File: config.mk
export PLATFORM = asap7
export DESIGN_NAME = div_seq
export DESIGN_NICKNAME = d
export VERILOG_FILES = /design/src/rtl/div_seq.sv
export SDC_FILE = /design/constraint.sdc
export NUM_CORES = 1
export LEC_CHECK = 0
export ABC_AREA = 1
export ABC_CLOCK_PERIOD_IN_PS = 540
export BUFFER_PORTS_ARGS = -buffer_cell BUFx2_ASAP7_75t_R
export CORE_ASPECT_RATIO = 1.4
export CORE_MARGIN = 1.5
export CORE_UTILIZATION = 35
export CORNER = BC
export DETAILED_ROUTE_END_ITERATION = 8
export GPL_TIMING_DRIVEN = 0
export PLACE_DENSITY = 0.64
export SYNTH_ARGS = -nofsm -noshare
export SYNTH_HDL_FRONTEND = slang
export SYNTH_SLANG_ARGS = --single-unit
File: constraint.sdc
# times in ps, capacitances in fF
create_clock -name clk -period 540 [get_ports clk]
set_clock_uncertainty 20 [all_clocks]
set_input_delay 108 -clock clk [delete_from_list [all_inputs] [get_ports clk]]
set_output_delay 108 -clock clk [all_outputs]
set_load 0.5 [all_outputs]
File: src/rtl/div_seq.sv
// Iterative signed divider: restoring shift/subtract, one quotient bit per clock.
// Result packs {remainder, quotient}; truncating division, remainder follows dividend sign.
module div_seq #(
  parameter int unsigned REG_SIZE = 32
) (
  input  logic                    clk,
  input  logic                    clr_n,
  input  logic                    start,
  input  logic [REG_SIZE-1:0]     y_data_in,
  input  logic [REG_SIZE-1:0]     bus_data_in,
  output logic [2*REG_SIZE-1:0]   z_data_out,
  output logic                    busy,
  output logic                    done,
  output logic                    div_by_zero
);

  localparam int unsigned CW = $clog2(REG_SIZE);

  typedef enum logic [1:0] {
    S_IDLE = 2'd0,
    S_ITER = 2'd1,
    S_FIX  = 2'd2
  } state_e;

  state_e              state_q;
  logic [CW-1:0]       count_q;
  logic [REG_SIZE-1:0] rem_q;
  logic [REG_SIZE-1:0] quo_q;
  logic [REG_SIZE-1:0] div_q;
  logic                sgn_quo_q;
  logic                sgn_rem_q;
  logic                dbz_q;

  logic [REG_SIZE-1:0] y_mag_c;
  logic [REG_SIZE-1:0] bus_mag_c;
  logic [REG_SIZE:0]   rem_sh_c;
  logic [REG_SIZE:0]   trial_c;
  logic [REG_SIZE-1:0] rem_d;
  logic [REG_SIZE-1:0] quo_d;
  logic [REG_SIZE-1:0] quo_fix_c;
  logic [REG_SIZE-1:0] rem_fix_c;

  // Operand magnitudes, one restoring step, and sign fix-up of the final result.
  always_comb begin
    y_mag_c   = y_data_in[REG_SIZE-1]   ? -y_data_in   : y_data_in;
    bus_mag_c = bus_data_in[REG_SIZE-1] ? -bus_data_in : bus_data_in;
    rem_sh_c  = {rem_q, quo_q[REG_SIZE-1]};
    trial_c   = rem_sh_c - {1'b0, div_q};
    // A negative trial means the shifted remainder is below the divisor, so its top bit is clear.
    rem_d     = trial_c[REG_SIZE] ? rem_sh_c[REG_SIZE-1:0] : trial_c[REG_SIZE-1:0];
    quo_d     = {quo_q[REG_SIZE-2:0], ~trial_c[REG_SIZE]};
    quo_fix_c = sgn_quo_q ? -quo_q : quo_q;
    rem_fix_c = sgn_rem_q ? -rem_q : rem_q;
  end

  always_ff @(posedge clk or negedge clr_n) begin
    if (!clr_n) begin
      state_q     <= S_IDLE;
      count_q     <= '0;
      rem_q       <= '0;
      quo_q       <= '0;
      div_q       <= '0;
      sgn_quo_q   <= 1'b0;
      sgn_rem_q   <= 1'b0;
      dbz_q       <= 1'b0;
      z_data_out  <= '0;
      busy        <= 1'b0;
      done        <= 1'b0;
      div_by_zero <= 1'b0;
    end else begin
      done <= 1'b0;
      case (state_q)
        S_IDLE: begin
          if (start) begin
            busy    <= 1'b1;
            count_q <= '0;
            if (bus_data_in == '0) begin
              // Zero divisor skips iteration; FIX emits {dividend, all ones} unchanged.
              rem_q     <= y_data_in;
              quo_q     <= '1;
              div_q     <= '0;
              sgn_quo_q <= 1'b0;
              sgn_rem_q <= 1'b0;
              dbz_q     <= 1'b1;
              state_q   <= S_FIX;
            end else begin
              rem_q     <= '0;
              quo_q     <= y_mag_c;
              div_q     <= bus_mag_c;
              sgn_quo_q <= y_data_in[REG_SIZE-1] ^ bus_data_in[REG_SIZE-1];
              sgn_rem_q <= y_data_in[REG_SIZE-1];
              dbz_q     <= 1'b0;
              state_q   <= S_ITER;
            end
          end
        end
        S_ITER: begin
          rem_q   <= rem_d;
          quo_q   <= quo_d;
          count_q <= count_q + CW'(1);
          if (count_q == CW'(REG_SIZE - 1)) begin
            state_q <= S_FIX;
          end
        end
        S_FIX: begin
          z_data_out  <= {rem_fix_c, quo_fix_c};
          div_by_zero <= dbz_q;
          done        <= 1'b1;
          busy        <= 1'b0;
          state_q     <= S_IDLE;
        end
        default: begin
          state_q <= S_IDLE;
        end
      endcase
    end
  end

endmodule

# ---- Word level (Yosys, flattened, before mapping)
# Cells that the tools add are included.
dict set report totals {
  reg_bits 173
  inputBits 67
  out_inout_bits 67
  word_cells 57
}
dict set report classes {
  add_sub_neg 6
  n_eq_ne 5
  mux 24
  n_bitwise 2
  reduce_logical 8
}
# operator count
set op_table {}
lappend op_table {{32-bit two-way mux} 10}
lappend op_table {{32-bit negator} 4}
lappend op_table {{32-bit one-hot mux with 2 select lines} 2}
lappend op_table {{33-bit by 32-bit subtractor with 33-bit output} 1}
lappend op_table {{32-bit zero test} 1}
lappend op_table {{5-bit one-hot mux with 2 select lines} 1}
lappend op_table {{2-bit AND reduction} 4}
lappend op_table {{2-bit two-way mux} 3}
lappend op_table {{5-bit by 1-bit adder with 5-bit output, second input constant} 1}
lappend op_table {{5-bit equality test, second input constant} 1}
lappend op_table {{1-bit two-way mux} 5}
lappend op_table {{5-bit two-way mux} 1}
lappend op_table {{2-bit inequality test, second input constant} 2}
lappend op_table {{2-bit one-hot mux with 2 select lines} 1}
lappend op_table {{2-bit nonzero test} 2}
lappend op_table {{2-bit by 1-bit equality test with 1-bit output, second input constant} 1}
lappend op_table {{2-bit equality test, second input constant} 1}
lappend op_table {{2-bit zero test} 1}
lappend op_table {{1-bit one-hot mux with 2 select lines} 1}
lappend op_table {{1-bit inverter} 1}
lappend op_table {{1-bit bitwise XOR} 1}

# ---- Longest topological paths before layout
# Gate-level depths: netlist (run 1).
dict set report depth {
  word_depth 5
  ltp_mapped 16
  depth_no_buf 15
}

# ---- Worst setup path after synthesis (run 1)
# Ideal clock, no wire load.
dict set report synth_timing {
  path_kind {input to register}
  startpoint {input bus_data_in[3]}
  endpoint {register quo_q[23]}
  setup_time_ps 15.0
  arrival_time_ps 307.9
  required_ps 505.0
  slack_ps 197.0
  stages 11
  path_buffers 1
  cell_sequence {OR4x1 > NOR3x1 > NAND2x1 > NOR2x1 > NAND2x1 > INVx1 > NAND2x1 > NAND2x2 > BUFx3 > NOR2x1 > OAI21x1}
}
dict set report synth_via {
  elab_chain_cells 4
}
# item line_no
set synth_rtl {}
lappend synth_rtl {{start: declaration} 10} ;# input logic [REG_SIZE-1:0] bus_data_in,
lappend synth_rtl {{32-bit zero test} 77} ;# if (bus_data_in == '0) begin
lappend synth_rtl {{32-bit two-way mux} 77}
lappend synth_rtl {{32-bit two-way mux} 74} ;# if (start) begin
lappend synth_rtl {{32-bit one-hot mux with 2 select lines} 72} ;# case (state_q)
lappend synth_rtl {{end signal: assignment} 88} ;# quo_q <= y_mag_c;
lappend synth_rtl {{end signal: assignment} 99} ;# quo_q <= quo_d;
lappend synth_rtl {{end: declaration} 28} ;# logic [REG_SIZE-1:0] quo_q;
# No other way between the ends. The select of a mux whose other input is x is not followed.
# A chain may end at the register's enable or synchronous reset.

# ---- Worst setup path in the final report (run 1)
dict set report layout_timing {
  startpoint {register div_q[0]}
  endpoint {register rem_q[31]}
}
dict set report layout_via {
  elab_chain_cells 3
}
# item line_no
set layout_rtl {}
lappend layout_rtl {{start: declaration} 29} ;# logic [REG_SIZE-1:0] div_q;
lappend layout_rtl {{start signal: assignment} 89} ;# div_q <= bus_mag_c;
lappend layout_rtl {{33-bit by 32-bit subtractor with 33-bit output} 48} ;# trial_c = rem_sh_c - {1'b0, div_q};
lappend layout_rtl {{32-bit two-way mux} 50} ;# rem_d = trial_c[REG_SIZE] ? rem_sh_c[REG_SIZE-1:0] : trial_c[REG_SIZE-1:0];
lappend layout_rtl {{32-bit one-hot mux with 2 select lines} 72}
lappend layout_rtl {{end signal: assignment} 79} ;# rem_q <= y_data_in;
lappend layout_rtl {{end signal: assignment} 98} ;# rem_q <= rem_d;
lappend layout_rtl {{end: declaration} 27} ;# logic [REG_SIZE-1:0] rem_q;
# No other way between the ends.

==> flow_summary.json, run 1 <==
{
  "hp-start": "z_data_out[19]$_DFFE_PN0P_",
  "drcViolationCount": 0,
  "synth-seq-cells": 173,
  "root_buffer": "BUFx8",
  "final_area_sq_um": 271.4,
  "wl_per_cell_microns": 2.349,
  "mostFrequentLayoutCell": "INVx1",
  "r2r-start": "div_q[0]$_DFFE_PN0P_",
  "dpl_cell_area_sq_um": 263.2,
  "max_slew.worst_pin.slew_ps": 173.1,
  "nNetsFinal": 2363,
  "slew_viol_final": 0,
  "diodes": 0,
  "clkTransAtPathRegs_ps": 13,
  "tritoncts": "done",
  "grt_pass1_wl_microns": 8983,
  "hold_path_class": "flop to flop",
  "htree_levels": 4,
  "design.die.area_sq_um": 850.0,
  "busiest_layer": "M3",
  "vias_per_cell": 6.761,
  "layout_common_cells": "INVx1 (289), NOR2x1 (262), NAND2x1 (224)",
  "die_y_microns": 33.90,
  "vias": 17146,
  "syn_to_final_growth_pct": 13.71,
  "status": "complete, no violations",
  "leakage_nw": 145.1,
  "num_rows": 114,
  "routed_wl_microns": 5958,
  "netlist-cell-type-count": 42,
  "grt_max_degree": 70,
  "startpoint_type": "flop",
  "slew_headroom": 0.4592,
  "cp_max_fo": 10,
  "setup.worst_path.start": "div_q[0]$_DFFE_PN0P_",
  "drt_iter0_markers": 209,
  "cellPowerDensity_mw_per_mm2": 21480,
  "period_needed_ps": 370.2,
  "start_util": 0.3520,
  "die_x_microns": 25.07,
  "crit_arrival_ps": 399,
  "core_sq_um": 678.1,
  "cap_violations": 0,
  "syn_area_sq_um": 238.7,
  "port-buffer-count": 132,
  "ys_seq_area_frac": 0.2747,
  "hold_viol_final": 0,
  "required_ps": 568,
  "ir_drop_mv": 6.561,
  "hpwl_microns": 5163,
  "syn_inst": 1970,
  "grt_pass1_vias": 16063,
  "dr.pass1.iters": 5,
  "rsz0062_at_grt": "no",
  "numCtsBuffers": 17,
  "io_pins": 134,
  "cts_resized": 0,
  "drive_above_1_share": 0.2422,
  "track_usage": 0.08545,
  "clock_latency_ps": 67,
  "ys_warn_count": 1,
  "tns_ps": 0,
  "fin_crit_sh": 0.6856,
  "clock.fmax_mhz": 2701,
  "cts_hold_buffers": 0,
  "use_m3": 0.2020,
  "clock-sinks": 173,
  "ant_nets": 0,
  "postCtsSetupBuffers": 0,
  "synth_area_per_cell_sq_um": 0.1212,
  "grt-ovfl-total": 0,
  "path_class": "flop to flop",
  "clockBufferDepth": 2,
  "grt_util_m4": 0.01678,
  "place_congestion": 0.6007,
  "finalSetupViolCount": 0,
  "critPathCaptureType": "flop",
  "grt_use_m2": 0.1627
}
cell families (layout without fill, tap and decap cells):
logic type / count (synthesis) / in the layout / synth area share
AND/OR/NAND/NOR: 694 / 694 / 0.2753
AO/OA/AOI/OAI: 528 / 528 / 0.2383
buffers and inverters: 405 / 571 / 0.09729
flip-flops: 173 / 173 / 0.2747
XOR/XNOR: 168 / 168 / 0.1134
adder cells (fa/ha/maj): 1 / 1 / 0.0008551
other: 1 / 173 / 0.0001832
power breakdown:
part | internal [mW] | switching, mW
Sequential | 0.813 | 0.224
Combinational | 1.79 | 2.44
Clock | 0.319 | 0.243
Total | 2.93 | 2.91
through the flow:
stage / power, mW / setup slack [ps] / util / std cells / hold WS, ps
2_1_floorplan: 4.707 / 197.0 / - / 2142 / 16.84
3_3_place_gp: 5.249 / 135.0 / 0.3871 / 2502 / 17.93
3_5_place_dp: 5.282 / 131.5 / 0.3881 / 2504 / 18.43
4_1_cts: 5.847 / 161.2 / 0.4003 / 2536 / 18.64
5_1_grt: 6.048 / 163.0 / 0.4003 / 2536 / 19.47
6_report: 5.831 / 169.8 / 0.4003 / 2536 / 18.63
layer usage:
| metal | part of all wire | vias up | routed length (microns) |
|---|---|---|---|
| M6 | 0 | 0 | 0 |
| M4 | 0.061 | 152 | 364 |
| M3 | 0.57 | 734 | 3371 |
| M7 | 0 | - | 0 |
| M5 | 0.046 | 2 | 277 |
| M1 | - | 6678 | - |
| M2 | 0.33 | 9580 | 1946 |
critical path, stage by stage, from the launching register on:
cell and delay [ps]:
DFFASRHQNx1 54, INVx1 17, NAND2x1 15, INVx1 11, FAx1 38, OAI21x1 17
AOI21x1 18, NAND2x1 10, AOI21x1 19, OAI21x1 19, NAND3x1 26, NAND2x2 22
BUFx12f 21, NAND2x1 16, OAI21x1 11, AOI21x1 10
cell type report:
| cell class | instances | area [sq um] |
|---|---|---|
| Fill cell | 3414 | 406.7 |
| Multi-Input combinational cell | 1391 | 149.9 |
| Sequential cell | 173 | 65.58 |
| Inverter | 298 | 13.25 |
| Timing Repair Buffer | 134 | 10.29 |
| Buffer | 107 | 9.973 |
| Tie cell | 173 | 7.567 |
| Tap cell | 228 | 6.648 |
| Clock buffer | 18 | 5.540 |
| Clock inverter | 14 | 2.712 |
flip-flops by register name (all words and copies together) (netlist names):
signal	count
quo_q	32
div_q	32
busy	1
div_by_zero	1
sgn_quo_q	1
z_data_out	64
count_q	5
dbz_q	1
rem_q	32
sgn_rem_q	1
done	1
state_q	2
final timing paths:
kind,depth (start not counted),slack (ps),end
max,15,170,rem_q[31]$_DFFE_PN0P_
min,1,19,z_data_out[19]$_DFFE_PN0P_
max reg2reg,15,170,rem_q[31]$_DFFE_PN0P_
min reg2reg,1,19,z_data_out[19]$_DFFE_PN0P_
max in group asynchronous,2,371,z_data_out[26]$_DFFE_PN0P_
min in group asynchronous,1,40,quo_q[2]$_DFFE_PN0P_
Yosys cell counts, drive strengths merged:
master     instances  share of area
INV              298          0.056
NOR2             269           0.10
NAND2            241          0.092
AOI21            186          0.091
AO21             178          0.065
DFFASRHQN        173           0.27
OAI21            127          0.062
XOR2             113          0.076
BUF              107          0.042
AND2              69          0.026
XNOR2             55          0.037
AND3              28          0.010
NOR3              21          0.014
OR4               19         0.0081
NAND3             18          0.013
OAI22             15         0.0092
OA21              12         0.0051
AND4              11         0.0047
OR2               10         0.0037
AO32               4         0.0020
OR5                4         0.0020
AOI211             3         0.0022
OR3                3         0.0011
AND5               1        0.00049
AO22               1        0.00055
AOI22              1        0.00061
FA                 1        0.00086
OA211              1        0.00049
TIEHI              1        0.00018
Note: power is estimated with default switching activity, not from simulation.
==> run 2: changes to the inputs <==
Settings changed: ABC_CLOCK_PERIOD_IN_PS 540 to 355.
Clock period 540 ps to 355 ps, I/O delays scaled along.
==> run 2 against run 1 <==
Power is 53% higher. Combinational power is 53% higher. Critical endpoint unchanged. Worst setup slack worse by 160 ps. Register-to-register slack worse by 160 ps. Non-clock buffer count is 14 higher. Worst hold slack worse by 16 ps. Sequential cell count stayed put.
==> flow_summary.json, run 2 (synthesized netlist as in run 1, its figures left out) <==
{
  "diodes": 0,
  "dp.cells": 2504,
  "clock.fmax_mhz": 2870,
  "hp-start": "bus_data_in[29]",
  "drcViolationCount": 0,
  "whs_ps": 3.047,
  "fin_cells": 2550,
  "pre_cts_ws_ps": -16.54,
  "max_slew.worst_pin.slew_ps": 184.0,
  "track_usage": 0.08555,
  "grt_pass1_vias": 16119,
  "slew_viol_final": 0,
  "cts_resized": 0,
  "largest_reg_flops": 64,
  "crit_arrival_ps": 377,
  "leakage_nw": 145.8,
  "clock-sinks": 173,
  "grt_max_degree": 70,
  "r2r_slack_ps": 7,
  "final_area_sq_um": 272.5,
  "fin_crit_sh": 0.9814,
  "ir_drop_mv": 9.979,
  "dpl_cell_area_sq_um": 263.2,
  "design.die.area_sq_um": 850.0,
  "drive_above_1_share": 0.2468,
  "grt_pass1_wl_microns": 8994,
  "htree_levels": 4,
  "port-buffer-count": 132,
  "io_pins": 134,
  "nNetsFinal": 2377,
  "start_util": 0.3520,
  "hold_depth": 3,
  "hold_viol_final": 0,
  "setup.worst_path.start": "quo_q[31]$_DFFE_PN0P_",
  "num_rows": 114,
  "drt_iter0_markers": 251,
  "core_sq_um": 678.1,
  "critPathCaptureType": "flop",
  "largest-register": "z_data_out",
  "vias": 17162,
  "setup_slack_ps": 6.621,
  "final_core_util": 0.4019,
  "wl_per_cell_microns": 2.341,
  "regArea_sq_um": 65.58,
  "clockBufferDepth": 2,
  "cap_violations": 0,
  "tns_ps": 0,
  "numCtsBuffers": 17,
  "place_congestion": 0.6007,
  "layout_common_cells": "INVx1 (289), NOR2x1 (262), NAND2x1 (224)",
  "clkTransAtPathRegs_ps": 14,
  "startpoint_type": "flop",
  "finalSetupViolCount": 0,
  "hold_path_class": "input pin to flop",
  "r2r-start": "quo_q[31]$_DFFE_PN0P_",
  "rsz0062_at_grt": "no",
  "vias_per_cell": 6.730,
  "syn_to_final_growth_pct": 14.16,
  "status": "complete, no violations",
  "rr_endpoint": "rem_q[31]$_DFFE_PN0P_",
  "dr.pass1.iters": 4,
  "cellPowerDensity_mw_per_mm2": 32640,
  "slew_headroom": 0.4251,
  "mostFrequentLayoutCell": "INVx1",
  "grt-ovfl-total": 0,
  "hpwl_microns": 5163,
  "routed_wl_microns": 5969,
  "reg2reg_depth": 15,
  "hold-path-endpoint": "div_q[31]$_DFFE_PN0P_",
  "period_needed_ps": 348.4,
  "ant_nets": 0,
  "multi_input_area_sq_um": 149.9,
  "die_x_microns": 25.07,
  "tritoncts": "done",
  "path_class": "flop to flop",
  "cp_max_fo": 10,
  "die_y_microns": 33.90,
  "n_fill_cell": 3438,
  "clock_latency_ps": 67,
  "power_mw": 8.894,
  "root_buffer": "BUFx8",
  "required_ps": 383
}
run 2: cell count changes in the layout (fill, tap and decap cells not counted), sizes merged:
| cell | change |
|---|---|
| BUF | +14 |
run 2: layout make-up:
type | instances | area share
clock buffers | 18 | 0.02033
flip-flops and latches | 173 | 0.2407
tie cells | 173 | 0.02777
multi-input cells | 1391 | 0.5499
inverters | 298 | 0.04863
clock inverters | 14 | 0.009951
repair buffers | 148 | 0.04173
well taps | 228 | 0.02440
plain buffers | 107 | 0.03660
run 2: power breakdown:
group	total (mW)	switching (mW)	internal [mW]
clock network	0.854	0.369	0.486
logic	6.46	3.72	2.74
registers	1.58	0.339	1.24
run 2: worst max-delay path: stages, from the launching register on:
cell	delay, ps
DFFASRHQNx1	38
BUFx2	26
NAND2x1	20
INVx1	13
FAx1	28
OAI21x1	15
AOI21x1	18
NAND2x1	10
AOI21x1	19
OAI21x1	19
NAND3x1	23
NAND2x2	18
BUFx12f	20
NAND2x1	16
OAI21x1	11
AOI21x1	10
run 2: routing by layer:
layer,vias up,track usage,wire length (microns)
M7,-,0,0
M1,6706,-,-
M4,145,0.01660,363
M6,0,0,0
M3,715,0.2041,3390
M2,9596,0.1626,1954
M5,0,0.02634,261
run 2: repair_timing:
action                                  4_1_cts  5_1_grt
hold endpoints to repair                     27        1
endpoints found under the setup margin       31        2
hold buffers                                  9        1
setup buffers                                 4        0
pin swaps                                     3        2
run 2: worst max-delay path by stage:
stage | end | slack (ps) | cells past startpoint
6_report | rem_q[31]$_DFFE_PN0P_ | 7 | 15
5_1_grt | rem_q[31]$_DFFE_PN0P_ | 0.4 | 17
4_1_cts | rem_q[31]$_DFFE_PN0P_ | 2 | 15
3_5_place_dp | quo_q[23]$_DFFE_PN0P_ | -17 | 12
3_3_place_gp | quo_q[23]$_DFFE_PN0P_ | -13 | 12
2_1_floorplan | rem_q[31]$_DFFE_PN0P_ | 37 | 15
